--- config.mk ---
export PLATFORM = ihp-sg13g2
export DESIGN_NAME = spi_stream_tx
export DESIGN_NICKNAME = d
export VERILOG_FILES = /design/src/rtl/spi_stream_pkg.sv /design/src/rtl/spi_tx_fifo.sv /design/src/rtl/spi_stream_tx.sv
export SDC_FILE = /design/constraint.sdc
export NUM_CORES = 1
export LEC_CHECK = 0
export ABC_AREA = 1
export BUFFER_PORTS_ARGS = -buffer_cell sg13g2_buf_4
export CORE_ASPECT_RATIO = 1.4
export CORE_MARGIN = 24
export CORE_UTILIZATION = 40
export DETAILED_ROUTE_END_ITERATION = 7
export PLACE_DENSITY = 0.64
export SYNTH_ARGS = -nofsm -noshare
export SYNTH_HDL_FRONTEND = slang
export SYNTH_SLANG_ARGS = --single-unit
export TNS_END_PERCENT = 20
--- constraint.sdc ---
create_clock -name sclk -period 1.2 [get_ports sclk]
set_input_delay 0.12 -clock sclk [delete_from_list [all_inputs] [get_ports sclk]]
set_output_delay 0.12 -clock sclk [all_outputs]
set_load 0.03 [all_outputs]
--- src/rtl/spi_stream_pkg.sv ---
// Shared types and sizing helpers for the serial stream transmitter.
package spi_stream_pkg;

  typedef enum logic [1:0] {
    IDLE  = 2'd0,
    SHIFT = 2'd1,
    GAP   = 2'd2
  } tx_state_e;

  localparam int unsigned DEFAULT_PACKET_LENGTH = 32;

  // Bit counter width; a 1-bit packet still needs a 1-bit counter.
  function automatic int unsigned bit_cnt_width(input int unsigned packet_length);
    return (packet_length > 1) ? $clog2(packet_length) : 1;
  endfunction

endpackage

--- src/rtl/spi_tx_fifo.sv ---
// Synchronous FIFO with registered full/empty flags and occupancy level.
module spi_tx_fifo #(
  parameter int unsigned WIDTH = 32,
  parameter int unsigned DEPTH = 4
) (
  input  logic                       sclk,
  input  logic                       aresetn,
  input  logic                       push_i,
  input  logic [WIDTH-1:0]           wr_data_i,
  input  logic                       pop_i,
  output logic [WIDTH-1:0]           head_o,
  output logic                       full_o,
  output logic                       empty_o,
  output logic [$clog2(DEPTH):0]     level_o
);

  localparam int unsigned PTR_W = $clog2(DEPTH);
  localparam int unsigned LVL_W = PTR_W + 1;

  logic [WIDTH-1:0] mem_q [DEPTH];
  logic [PTR_W-1:0] wr_ptr_q, wr_ptr_d;
  logic [PTR_W-1:0] rd_ptr_q, rd_ptr_d;
  logic [LVL_W-1:0] level_q, level_d;
  logic             full_q, full_d;
  logic             empty_q, empty_d;
  logic             do_push_c, do_pop_c;

  // Refused pushes and pops are dropped here so callers need no gating.
  assign do_push_c = push_i && !full_q;
  assign do_pop_c  = pop_i && !empty_q;

  always_comb begin
    wr_ptr_d = wr_ptr_q;
    rd_ptr_d = rd_ptr_q;
    if (do_push_c) wr_ptr_d = wr_ptr_q + PTR_W'(1);
    if (do_pop_c)  rd_ptr_d = rd_ptr_q + PTR_W'(1);
    level_d = level_q + LVL_W'(do_push_c) - LVL_W'(do_pop_c);
    full_d  = (level_d == LVL_W'(DEPTH));
    empty_d = (level_d == '0);
  end

  always_ff @(posedge sclk or negedge aresetn) begin
    if (!aresetn) begin
      wr_ptr_q <= '0;
      rd_ptr_q <= '0;
      level_q  <= '0;
      full_q   <= 1'b0;
      empty_q  <= 1'b1;
    end else begin
      wr_ptr_q <= wr_ptr_d;
      rd_ptr_q <= rd_ptr_d;
      level_q  <= level_d;
      full_q   <= full_d;
      empty_q  <= empty_d;
    end
  end

  always_ff @(posedge sclk) begin
    if (do_push_c) mem_q[wr_ptr_q] <= wr_data_i;
  end

  assign head_o  = mem_q[rd_ptr_q];
  assign full_o  = full_q;
  assign empty_o = empty_q;
  assign level_o = level_q;

endmodule

--- src/rtl/spi_stream_tx.sv ---
// Buffered MSB-first serializer with an enforced inter-packet idle gap.
// Optional packet counter output enabled by defining SPI_TX_PKT_CNT_EN.
module spi_stream_tx
  import spi_stream_pkg::*;
#(
  parameter int unsigned PACKET_LENGTH = DEFAULT_PACKET_LENGTH,
  parameter int unsigned FIFO_DEPTH    = 4,
  parameter int unsigned GAP_CYCLES    = 8
) (
  input  logic                          sclk,
  input  logic                          aresetn,
  input  logic [PACKET_LENGTH-1:0]      in_data,
  input  logic                          in_valid,
  output logic                          in_ready,
  output logic                          sdata,
  output logic                          svalid,
  output logic                          busy,
  output logic [$clog2(FIFO_DEPTH):0]   fifo_level
`ifdef SPI_TX_PKT_CNT_EN
  ,
  output logic [15:0]                   pkt_count
`endif
);

  localparam int unsigned BIT_W = bit_cnt_width(PACKET_LENGTH);
  localparam int unsigned GAP_W = (GAP_CYCLES > 1) ? $clog2(GAP_CYCLES) : 1;

  tx_state_e                state_q, state_d;
  logic [BIT_W-1:0]         bit_cnt_q, bit_cnt_d;
  logic [GAP_W-1:0]         gap_cnt_q, gap_cnt_d;
  logic [PACKET_LENGTH-1:0] shift_q, shift_d;
  logic                     sdata_q, sdata_d;
  logic                     svalid_q, svalid_d;
  logic                     load_c;
`ifdef SPI_TX_PKT_CNT_EN
  logic [15:0]              pkt_cnt_q, pkt_cnt_d;
`endif

  logic [PACKET_LENGTH-1:0] fifo_head;
  logic                     fifo_full;
  logic                     fifo_empty;

  spi_tx_fifo #(
    .WIDTH (PACKET_LENGTH),
    .DEPTH (FIFO_DEPTH)
  ) u_fifo (
    .sclk      (sclk),
    .aresetn   (aresetn),
    .push_i    (in_valid),
    .wr_data_i (in_data),
    .pop_i     (load_c),
    .head_o    (fifo_head),
    .full_o    (fifo_full),
    .empty_o   (fifo_empty),
    .level_o   (fifo_level)
  );

  // Next-state and datapath; a load from IDLE or end-of-GAP shares one path.
  always_comb begin
    state_d   = state_q;
    bit_cnt_d = bit_cnt_q;
    gap_cnt_d = gap_cnt_q;
    shift_d   = shift_q;
    sdata_d   = sdata_q;
    svalid_d  = svalid_q;
    load_c    = 1'b0;
`ifdef SPI_TX_PKT_CNT_EN
    pkt_cnt_d = pkt_cnt_q;
`endif
    case (state_q)
      IDLE: begin
        if (!fifo_empty) load_c = 1'b1;
      end
      SHIFT: begin
        if (bit_cnt_q == BIT_W'(PACKET_LENGTH - 1)) begin
          svalid_d  = 1'b0;
          sdata_d   = 1'b0;
          gap_cnt_d = GAP_W'(GAP_CYCLES - 1);
          state_d   = GAP;
`ifdef SPI_TX_PKT_CNT_EN
          pkt_cnt_d = pkt_cnt_q + 16'd1;
`endif
        end else begin
          bit_cnt_d = bit_cnt_q + BIT_W'(1);
          sdata_d   = shift_q[PACKET_LENGTH-1];
          shift_d   = shift_q << 1;
        end
      end
      GAP: begin
        if (gap_cnt_q != '0)  gap_cnt_d = gap_cnt_q - GAP_W'(1);
        else if (!fifo_empty) load_c    = 1'b1;
        else                  state_d   = IDLE;
      end
      default: state_d = IDLE;
    endcase
    // shift_q holds the bits still to send, already aligned to the MSB.
    if (load_c) begin
      shift_d   = fifo_head << 1;
      bit_cnt_d = '0;
      svalid_d  = 1'b1;
      sdata_d   = fifo_head[PACKET_LENGTH-1];
      state_d   = SHIFT;
    end
  end

  always_ff @(posedge sclk or negedge aresetn) begin
    if (!aresetn) begin
      state_q   <= IDLE;
      bit_cnt_q <= '0;
      gap_cnt_q <= '0;
      shift_q   <= '0;
      sdata_q   <= 1'b0;
      svalid_q  <= 1'b0;
`ifdef SPI_TX_PKT_CNT_EN
      pkt_cnt_q <= '0;
`endif
    end else begin
      state_q   <= state_d;
      bit_cnt_q <= bit_cnt_d;
      gap_cnt_q <= gap_cnt_d;
      shift_q   <= shift_d;
      sdata_q   <= sdata_d;
      svalid_q  <= svalid_d;
`ifdef SPI_TX_PKT_CNT_EN
      pkt_cnt_q <= pkt_cnt_d;
`endif
    end
  end

  assign sdata    = sdata_q;
  assign svalid   = svalid_q;
  assign in_ready = !fifo_full;
  assign busy     = (state_q != IDLE) || !fifo_empty;
`ifdef SPI_TX_PKT_CNT_EN
  assign pkt_count = pkt_cnt_q;
`endif

endmodule

==> results.md, run 1 <==
- P_int: 18.7 mW
- Site row count: 60
- CTS Buf Count: 49
- Core area: 37200 µm²
- DR vias: 6681
- Input/output buffers: between 40 and 50
- Share of cells above drive strength 1: between 10% and 20%
- Leak Pwr: roughly 1200 nW
- Post-synth cell types: 26
- Cell count after synthesis: 908
- Cell count after placement: between 1000 and 1500
- HPWL Detailed: roughly 20000 µm
- Worst slew pin tran: ~0.20 ns
- Gr ovfl total: 0
- PwrDens: between 1000 and 1500 nW/µm²
- Switching share of power: 25.5%
- Synth Flop Type: dfrbpq_1
- Placer Congestion: around 0.48
- Sw Pwr: 6.39 mW
- Well Taps: 0
- CP arrival: ~1.3 ns
- All-Layer GR Usage: 6.09%
- Period utilization: between 90% and 100%
- Worst Setup End Kind: flop
- Die ar.: between 50000 and 60000 µm²
- Setup Crit Path Kind: reg -> reg
- First-pass GRT wire length: between 40000 and 50000 µm
- Initial Utilization: roughly two fifths
- Number of DRC markers in iteration 0: between 200 and 300
- Combinational fraction of design power: between 20% and 30%
- TritonCTS clock tree: built
- Peak VDD IR: just under 20 mV
- Final WS setup: approximately 0.097 ns
- Overall Power: about 25 mW
- Clk network pwr share: between 20% and 30%
- Max clock buf depth: 3
- CP Data Required Time: between 1 and 1.5 ns
- Status: complete, but fails checks
- Post-synth top area share: 58.3%
- Syn avg cell area: between 15 and 20 µm²
- Initial antenna violation count: 0
- Final ANT Viol Nets: 0
- Max cap viols: 0
- Avg WL per Cell: 21.6 µm
- Area Overhead vs Synth: 26.7%
- Die H: 278 µm
- Max-fanout violation count: 1
- CTS Sinks: 180
- Largest net degree at the start of global routing: 17
- Synth Warn #: 1
- Clock Skews: between 0.007 and 0.008 ns
- Mapped cell area: between 15000 and 20000 µm²
- Clock-pin slew on the worst setup and hold paths: about 0.030 ns
- Top-count cell post-synth: nand2_1
- I/O pins: 42
- Relative slew margins: just over 90%
- Die Width: 212 µm
- CP startpoint kind: flop
- CTS Root Cell: buf_8
- Top cells by count, synth: nand2_1, dfrbpq_1, o21ai_1, a21oi_1, inv_1
- Fmax: between 900 and 1000 MHz
- DR vias/cell: ~5.5
- Clock Latency Late Sink: about 0.37 ns
- Part of the Yosys area used for sequential elements: roughly three fifths
- H-tree Lvls: 5
- RSZ-0062 raised after global routing: true
- #FFs+latches synth: 180
- DRC: 0
- Area contributors post-synth: dfrbpq_1, nand2_1, o21ai_1
- Critical Path Fanout Max: 7
- Register share of total power: 51.2%
- Final min period: between 1 and 1.5 ns
- Max Slew Vio Count: 0
- Final Setup Violations: 0
- Nets: ~1200
- # fillers: ~2100
- Vias in the first global route: 6739
- Drt pass-1 iters: 4
- Hold slack final: about 0.014 ns
- Area leader, netlist: dfrbpq_1
- DRT Wirelength: around 26000 µm
- Layout Cells excl Fill: between 1000 and 1500
- Final Hold Violating Endpoints: 0
- Failing checks: max-fanout violations
- Hold crit path type: in -> reg
- N_diodes: 0
- Worst slack at placement: between 0.04 and 0.05 ns
==> state kept, by name, indices dropped and copies added (netlist names) <==
signal,cells
bit_cnt_q,5
u_fifo.level_o,3
u_fifo.wr_ptr_q,2
sdata,1
state_q,2
svalid,1
u_fifo.full_o,1
u_fifo.empty_o,1
u_fifo.rd_ptr_q,2
u_fifo.mem_q,128
shift_q,31
gap_cnt_q,3
==> worst max-delay path: stages (launching register included) <==
cell and delay [ns]:
dfrbpq_1 0.21, buf_2 0.15, buf_1 0.16, a21oi_1 0.09, a22oi_1 0.18, a21oi_1 0.11, a21oi_1 0.08
==> timing repair <==
action / CTS / global route
resized for setup: 0 / 12
endpoints found under the setup margin: 0 / 44
hold buffers: 31 / 0
endpoints found under the hold margin: 110 / 0
setup buffers: 0 / 4
==> cells in the final DEF (no fill, tap or decap), drive strengths merged <==
master and count:
nor2 42, a221oi 1, and2 1, xnor2 6, o21ai 138, tiehi 128, buf 210, nor2b 33
nand3 12, mux2 1, a21o 1, dlygate4sd3 31, inv 68, nand2b 1, nor3 1, a21oi 127
dfrbpq 180, xor2 1, a22oi 33, nand2 208
==> power by group through the flow <==
stage	Combinational (mW)	Sequential, mW	Clock, mW
final	6.34	12.8	5.90
after CTS	6.31	12.9	5.96
after floorplan	4.39	12.7	0
after global routing	7.17	13.0	6.24
after detailed placement	6.21	12.9	0
after global placement	6.07	12.9	0
==> cells by family (layout without fill, tap and decap cells) <==
group           Yosys count  in the layout  synth area share (%)
simple gates            298            298                  15.2
flops                   180            180                  58.3
compound gates          300            300                  18.4
xor+xnor                  7              7                 0.671
buf+inv                 121            309                  7.29
other cells               1            128                0.0480
mux                       1              1                 0.120
==> metrics by stage <==
stage	setup TNS [ns]	utilization [%]	cell area [µm²]
after floorplan	0	-	16100
after global placement	0	45.7	17000
after detailed placement	0	45.7	17000
after CTS	0	51.3	19100
after global routing	-0.0255	51.5	19200
final	0	51.5	19200
==> final timing paths <==
path | endpoint | slack, ns | from | depth (start not counted)
max in group asynchronous | shift_q[24] | 0.49 | aresetn | 4
min in group asynchronous | gap_cnt_q[1] | 0.34 | aresetn | 2
max | shift_q[31] | 0.1 | u_fifo.rd_ptr_q[0] | 6
min reg2reg | u_fifo.mem_q[0][18] | 0.29 | u_fifo.mem_q[0][18] | 2
min | u_fifo.mem_q[1][26] | 0.01 | in_data[26] | 3
max reg2reg | shift_q[31] | 0.1 | u_fifo.rd_ptr_q[0] | 6
==> cell type report <==
class                      count  area, µm²  area share, %
clock inverter                12       65.3          0.341
timing repair buffer         192       2330           12.1
multi-input combinational    606       5210           27.2
inverter                      56        314           1.64
tie                          128        929           4.85
sequential                   180       8820           46.0
clock buffer                  49       1500           7.85
==> routing by layer <==
metal | vias to the layer above | track usage, % | wire [µm]
Metal1 | 3665 | - | -
Metal3 | 66 | 8.89 | 10800
Metal2 | 2950 | 16.3 | 15200
Metal4 | 0 | 0 | 402
Metal5 | - | 0 | 0
Note: power is estimated with default switching activity, not from simulation.
==> inputs of run 2 (changes only) <==
CORE_ASPECT_RATIO = not set   (was 1.4)
TNS_END_PERCENT = 5   (was 20)
==> run 2 against run 1 <==
  * The flow still finishes with violations (max-fanout violations)
  * First-iteration DRC count decreased by 4.5%
  * Sequential power about the same
  * Via count increased by 0.61%
  * Count of clock-buffer cells in the layout unchanged
  * Critical path type unchanged
  * Critical endpoint is now shift_q[30]
  * Largest cell class unchanged
  * Highest routed layer is now Metal5
==> results.md, run 2 (synthesized netlist as in run 1, its figures left out) <==
- Status: complete, but fails checks
- Failing checks: max-fanout violations
- Avg WL per Cell: 21.4 µm (-0.63%)
- Area Overhead vs Synth: 28.5%
- Critical Path Fanout Max: 8 (+1)
- Max clock buf depth: 3 (unchanged)
- Placer Congestion: 0.492 (+3.0%)
- Gr ovfl total: 0 (unchanged)
- Final WS setup: 0.0685 ns (-0.0284 ns)
- CTS Root Cell: buf_8
- Final ANT Viol Nets: 0 (unchanged)
- DRC: 0 (unchanged)
- DRT Wirelength: 26500 µm (+0.59%)
- CP Data Required Time: 1.44 ns (about the same)
- Peak VDD IR: 29.7 mV (+53%)
- Biggest regs: u_fifo.mem_q (128), shift_q (31), bit_cnt_q (5)
- H-tree Lvls: 5 (unchanged)
- FF-to-FF Start: u_fifo.rd_ptr_q[0]
- Max-fanout violation count: 1 (unchanged)
- Setup Crit Path Kind: reg -> reg
- Die H: 243 µm (-13%)
- Period utilization: 94.3% (+2.4 points)
- WL Metal3: 11900 µm (+10%)
- Worst Setup End Kind: flop
- TritonCTS clock tree: built
- Nets: 1263 (+1.2%)
- HPWL Detailed: 19500 µm (-0.85%)
- Hold crit path type: in -> reg
- All-Layer GR Usage: 6.08% (-0.012 points)
- Crit path from: u_fifo.rd_ptr_q[0]
- DP Area: 17100 µm² (+0.70%)
- R2r worst-path depth: 7 (+1)
- Die ar.: 58800 µm² (-0.45%)
- I/O pins: 42 (unchanged)
- DR vias/cell: 5.43 (-0.61%)
- Initial Utilization: 41.2% (+0.54 points)
- Clock Latency Late Sink: 0.38 ns (about the same)
- Max cap viols: 0 (unchanged)
- Max reg flops: 128 (unchanged)
- Metal2 Wirelength: 14100 µm (-7.4%)
- Most common cell after layout, fill and taps aside: nand2_1
- Clock Skews: 0.00770 ns (+0.000226 ns)
- Final Hold Violating Endpoints: 0 (unchanged)
- Fmax: 884 MHz (-2.5%)
- Number of DRC markers in iteration 0: 253 (-4.5%)
- Max Slew Vio Count: 0 (unchanged)
- Layout Utilization: 52.9% (+1.4 points)
- Finished Cell Area: 19400 µm² (+1.4%)
- Initial antenna violation count: 0 (unchanged)
- Flop2flop setup slack: 0.07 ns (-0.03 ns)
- Share of cells above drive strength 1: 13.6% (-0.17 points)
- Final min period: 1.13 ns (+0.0284 ns)
- Die Width: 243 µm (+14%)
- Vias in the first global route: 6885 (+2.2%)
- Clock-pin slew on the worst setup and hold paths: 0.03 ns (about the same)
- N_diodes: 0 (unchanged)
- CP startpoint kind: flop
- Core area: 36700 µm² (-1.3%)
- PwrDens: 1300 nW/µm² (-0.43%)
- Drt pass-1 iters: 5 (+1)
- Well Taps: 0 (unchanged)
- CTS Sinks: 180 (unchanged)
- Reg2reg end: shift_q[30]
- Largest net degree at the start of global routing: 17 (unchanged)
- Hold slack final: 0.0624 ns (+0.0479 ns)
- Reg with most FFs: u_fifo.mem_q
- Site row count: 50 (-17%)
- Routed wl Metal4: 502 µm (+25%)
- CP endpoint: shift_q[30]
- Relative slew margins: 91.0% (-1.0 points)
- Worst slew pin tran: 0.225 ns (+0.0258 ns)
- DR vias: 6722 (+0.61%)
- Worst slack at placement: -0.191 ns (-0.232 ns)
- Final Setup Violations: 0 (unchanged)
- RSZ-0062 raised after global routing: true
- Input/output buffers: 41 (unchanged)
- Most frequent cells in the layout: nand2_1, dfrbpq_1, o21ai_1
- CP arrival: 1.38 ns (+0.04 ns)
- First-pass GRT wire length: 42400 µm (+0.43%)
- CTS Buf Count: 49 (unchanged)
- Leak Pwr: 1210 nW (-3.2%)
==> run 2: where the power goes <==
part / internal [mW] / switching, mW / total (mW)
sequential: 11.9 / 0.904 / 12.8
combinational: 2.94 / 3.60 / 6.55
clock: 3.99 / 1.94 / 5.93
==> run 2: area by class of cell <==
cell class | count | area (µm²)
Fill cell | 2069 | 17300
Timing Repair Buffer | 207 | 2590
Sequential cell | 180 | 8820
Tie cell | 128 | 929
Multi-Input combinational cell | 606 | 5220
Clock buffer | 49 | 1500
Inverter | 56 | 318
Clock inverter | 12 | 65.3
==> run 2: worst min-delay path by stage <==
| stage | to | from | cells after the start | slack, ns |
|---|---|---|---|---|
| 6_report | u_fifo.level_o[0] | in_valid | 4 | 0.06 |
| 5_1_grt | u_fifo.level_o[0] | in_valid | 4 | 0.05 |
| 4_1_cts | u_fifo.wr_ptr_q[0] | in_valid | 4 | 0.05 |
| 3_5_place_dp | u_fifo.mem_q[1][31] | u_fifo.mem_q[1][31] | 2 | 0.28 |
| 3_3_place_gp | u_fifo.mem_q[1][31] | u_fifo.mem_q[1][31] | 2 | 0.28 |
| 2_1_floorplan | bit_cnt_q[0] | aresetn | 0 | 0.22 |
==> run 2: worst max-delay path, stage by stage, from the launching register on <==
cell and delay (ns):
dfrbpq_1 0.20, buf_8 0.10, buf_4 0.12, buf_1 0.14, a21oi_1 0.09, a22oi_1 0.15, a21oi_1 0.11, a21oi_1 0.08
==> run 2: per-stage QoR <==
stage / TNS [ns] / instances / power (mW)
final: 0 / 1238 / 25.3
after global routing: -0.149 / 1238 / 26.7
after CTS: 0 / 1230 / 25.3
after detailed placement: -2.84 / 1133 / 19.2
after global placement: -0.147 / 1132 / 19.0
after floorplan: 0 / 1035 / 17.1
==> run 2: timing repair <==
item / in CTS / in global routing
hold buffers: 33 / 0
pin swaps: 1 / 4
gates cloned: 0 / 0
endpoints found under the hold margin: 121 / 0
gates resized for setup: 5 / 22
setup endpoints to repair: 41 / 135
setup buffers: 3 / 8
==> run 2: routing by layer <==
layer	share of wire [%]	GRT usage (%)
Metal5	0.16	0
Metal2	53	14.3
Metal3	45	10.4
Metal4	1.9	0
==> inputs of run 3 (changes only) <==
CORE_UTILIZATION = 55   (was 40)
PLACE_DENSITY = 0.82   (was 0.64)
==> run 3 against run 2 <==
  * First-iteration DRC count rose by 0.40%
  * Cell count shrank 0.57%
  * The run still ends with max-fanout violations unresolved
  * Design area decreased by 0.91%
  * Count of clock-buffer cells in the layout stayed put
  * Register-to-register slack hardly changed
  * Largest cell class unchanged
  * Sequential share of layout area rose by 0.45 points
  * Combinational power down 2%
  * Total power decreased by 0.52%
  * Critical path depth rose by 3
  * Global-route usage up 1.7 points
==> results.md, run 3 (synthesized netlist as in run 1, its figures left out) <==
- DR vias/cell: 5.47 (+0.72%)
- CP max-delay cell: dfrbpq_2
- CTS Root Cell: buf_8
- CP arrival: 1.38 ns (about the same)
- Hold path endpoint: u_fifo.mem_q[1][17]
- DRC: 0 (unchanged)
- H-tree Lvls: 5 (unchanged)
- Status: complete, but fails checks
- Critical Path Fanout Max: 6 (-2)
- Metal2 Wirelength: 14400 µm (+2.2%)
- Most frequent cells in the layout: nand2_1, dfrbpq_1, o21ai_1
- Worst slack at placement: 0.00268 ns (+0.194 ns)
- Area Overhead vs Synth: 27.3%
- Share of cells above drive strength 1: 13.7% (+0.16 points)
- HPWL Detailed: 18900 µm (-3.0%)
- Hold_sp: in_data[17]
- Well Taps: 0 (unchanged)
- Largest net degree at the start of global routing: 17 (unchanged)
- Worst Setup End Kind: flop
- Setup Crit Path Kind: reg -> reg
- Die H: 214 µm (-12%)
- CP startpoint kind: flop
- Multi-input combinational cell area: 5230 µm² (+0.31%)
- P_int: 18.7 mW (-0.75%)
- Finished Cell Area: 19300 µm² (-0.91%)
- Gr ovfl total: 0 (unchanged)
- WL Metal3: 11000 µm (-7.6%)
- Register share of total power: 51.2% (+0.5 points)
- # fillers: 1189 (-43%)
- CP max stage delay: 0.19 ns (about the same)
- Number of DRC markers in iteration 0: 254 (+0.40%)
- Cell count after placement: 1132 (-0.088%)
- Initial Utilization: 56.2% (+15 points)
- CP Data Required Time: 1.44 ns (about the same)
- Sw Pwr: 6.46 mW (+0.17%)
- Final ANT Viol Nets: 0 (unchanged)
- RSZ-0062 raised after global routing: true
- Period utilization: 95.0% (+0.68 points)
- Layout Utilization: 71.6% (+19 points)
- Site row count: 43 (-14%)
- Reg2reg end: shift_q[8]
- DRT Wirelength: 26000 µm (-1.8%)
- Switching share of power: 25.7% (+0.18 points)
- Biggest regs: u_fifo.mem_q (128), shift_q (31), bit_cnt_q (5)
- PwrDens: 1310 nW/µm² (+0.40%)
- Die Width: 214 µm (-12%)
- Clock-pin slew on the worst setup and hold paths: 0.03 ns (about the same)
- CTS Buf Count: 49 (unchanged)
- Reg with most FFs: u_fifo.mem_q
- Vias in the first global route: 6780 (-1.5%)
- Failing checks: max-fanout violations
- Final WS setup: 0.0604 ns (-0.00811 ns)
- Initial antenna violation count: 0 (unchanged)
- Worst slew pin tran: 0.247 ns (+0.0216 ns)
- Max reg flops: 128 (unchanged)
- DP Area: 17000 µm² (-0.74%)
- Critical path cell sequence: nor2_2 -> nand2_2 -> nand2_2 -> nand2_2 -> inv_2 -> buf_4 -> buf_1 -> nor2b_1 -> a21oi_1 -> a21oi_1
- Final min period: 1.14 ns (+0.00811 ns)
- Flop2flop setup slack: 0.06 ns (about the same)
- Drt pass-1 iters: 5 (unchanged)
- CTS Sinks: 180 (unchanged)
- Input/output buffers: 41 (unchanged)
- Clock Skews: 0.00452 ns (-0.00318 ns)
- FF-to-FF Start: gap_cnt_q[0]
- Layout Cells excl Fill: 1231 (-0.57%)
- Combinational fraction of design power: 25.4% (-0.5 points)
- Die ar.: 45700 µm² (-22%)
- Routed wl Metal4: 650 µm (+29%)
- Register area: 8820 µm² (about the same)
- Max-fanout violation count: 1 (unchanged)
- WHS Path Cells: 3 (-1)
- Fmax: 878 MHz (-0.71%)
- All-Layer GR Usage: 7.75% (+1.7 points)
- Final Setup Violations: 0 (unchanged)
- Avg WL per Cell: 21.1 µm (-1.3%)
- Nets: 1256 (-0.55%)
- Max clock buf depth: 3 (unchanged)
- Peak VDD IR: 54.7 mV (+84%)
- Final Hold Violating Endpoints: 0 (unchanged)
- Core area: 26900 µm² (-27%)
- TritonCTS clock tree: built
- Most common cell type on the critical path: nand2_2
- R2r worst-path depth: 10 (+3)
- N_diodes: 0 (unchanged)
- Relative slew margins: 90.2% (-0.86 points)
- Overall Power: 25.2 mW (-0.52%)
- Max cap viols: 0 (unchanged)
- Placer Congestion: 0.498 (+1.3%)
- First-pass GRT wire length: 41700 µm (-1.6%)
- Leak Pwr: 629 nW (-48%)
- I/O pins: 42 (unchanged)
- DR vias: 6732 (+0.15%)
- Clock Latency Late Sink: 0.37 ns (about the same)
- Max Slew Vio Count: 0 (unchanged)
- Clk network pwr share: 23.4% (about the same)
- Hold crit path type: in -> reg
- Most common cell after layout, fill and taps aside: nand2_1
-- run 3: how the worst max path moves through the flow --
stage | from | end | slack (ns)
2_1_floorplan | u_fifo.full_o | u_fifo.mem_q[1][0] | 0.20
3_3_place_gp | gap_cnt_q[0] | u_fifo.full_o | 0.08
3_5_place_dp | state_q[0] | shift_q[17] | 0.003
4_1_cts | u_fifo.rd_ptr_q[1] | shift_q[24] | 0.03
5_1_grt | gap_cnt_q[0] | shift_q[8] | -0.04
6_report | gap_cnt_q[0] | shift_q[8] | 0.06
-- run 3: power groups by stage --
stage | sequential [mW] | clock [mW] | combinational [mW]
after floorplan | 12.7 | 0 | 4.39
after global placement | 12.9 | 0 | 5.76
after detailed placement | 12.9 | 0 | 6.05
after CTS | 12.9 | 5.93 | 6.19
after global routing | 13.1 | 6.19 | 7.13
final | 12.9 | 5.89 | 6.39
-- run 3: per-layer routing --
metal   global-route usage [%]  vias to the layer above  part of all wire, %
Metal5                       0                        -                0.027
Metal1                       -                     3687                    -
Metal2                    19.7                     2925                   55
Metal4                       0                        2                  2.5
Metal3                    12.1                      118                   42
-- run 3: per-stage QoR --
step                      TNS [ns]  hold slack [ns]
after floorplan                  0            0.217
after global placement           0            0.277
after detailed placement         0            0.282
after CTS                        0          0.00942
after global routing       -0.0785          0.00848
final                            0           0.0107
-- run 3: critical path, delay by kind of cell, from the launching register on --
| family | cells | cell delay, ns |
|---|---|---|
| simple gates | 5 | 0.32 |
| buf+inv | 3 | 0.30 |
| compound gates | 2 | 0.20 |
| flops | 1 | 0.19 |
-- run 3: timing repair --
action                     4_1_cts  5_1_grt
setup buffers                    2        4
hold endpoints to repair       113        0
hold buffers                    32        0
gates cloned                     0        0
resized for setup                0       25
pin swaps                        1        4
setup endpoints to repair        9       45
-- run 3: area by class of cell --
type | instances | area share, %
clock buffer | 49 | 7.81
clock inverter | 12 | 0.339
inverter | 56 | 1.61
multi-input combinational | 606 | 27.2
sequential | 180 | 45.8
tie | 128 | 4.82
timing repair buffer | 200 | 12.5
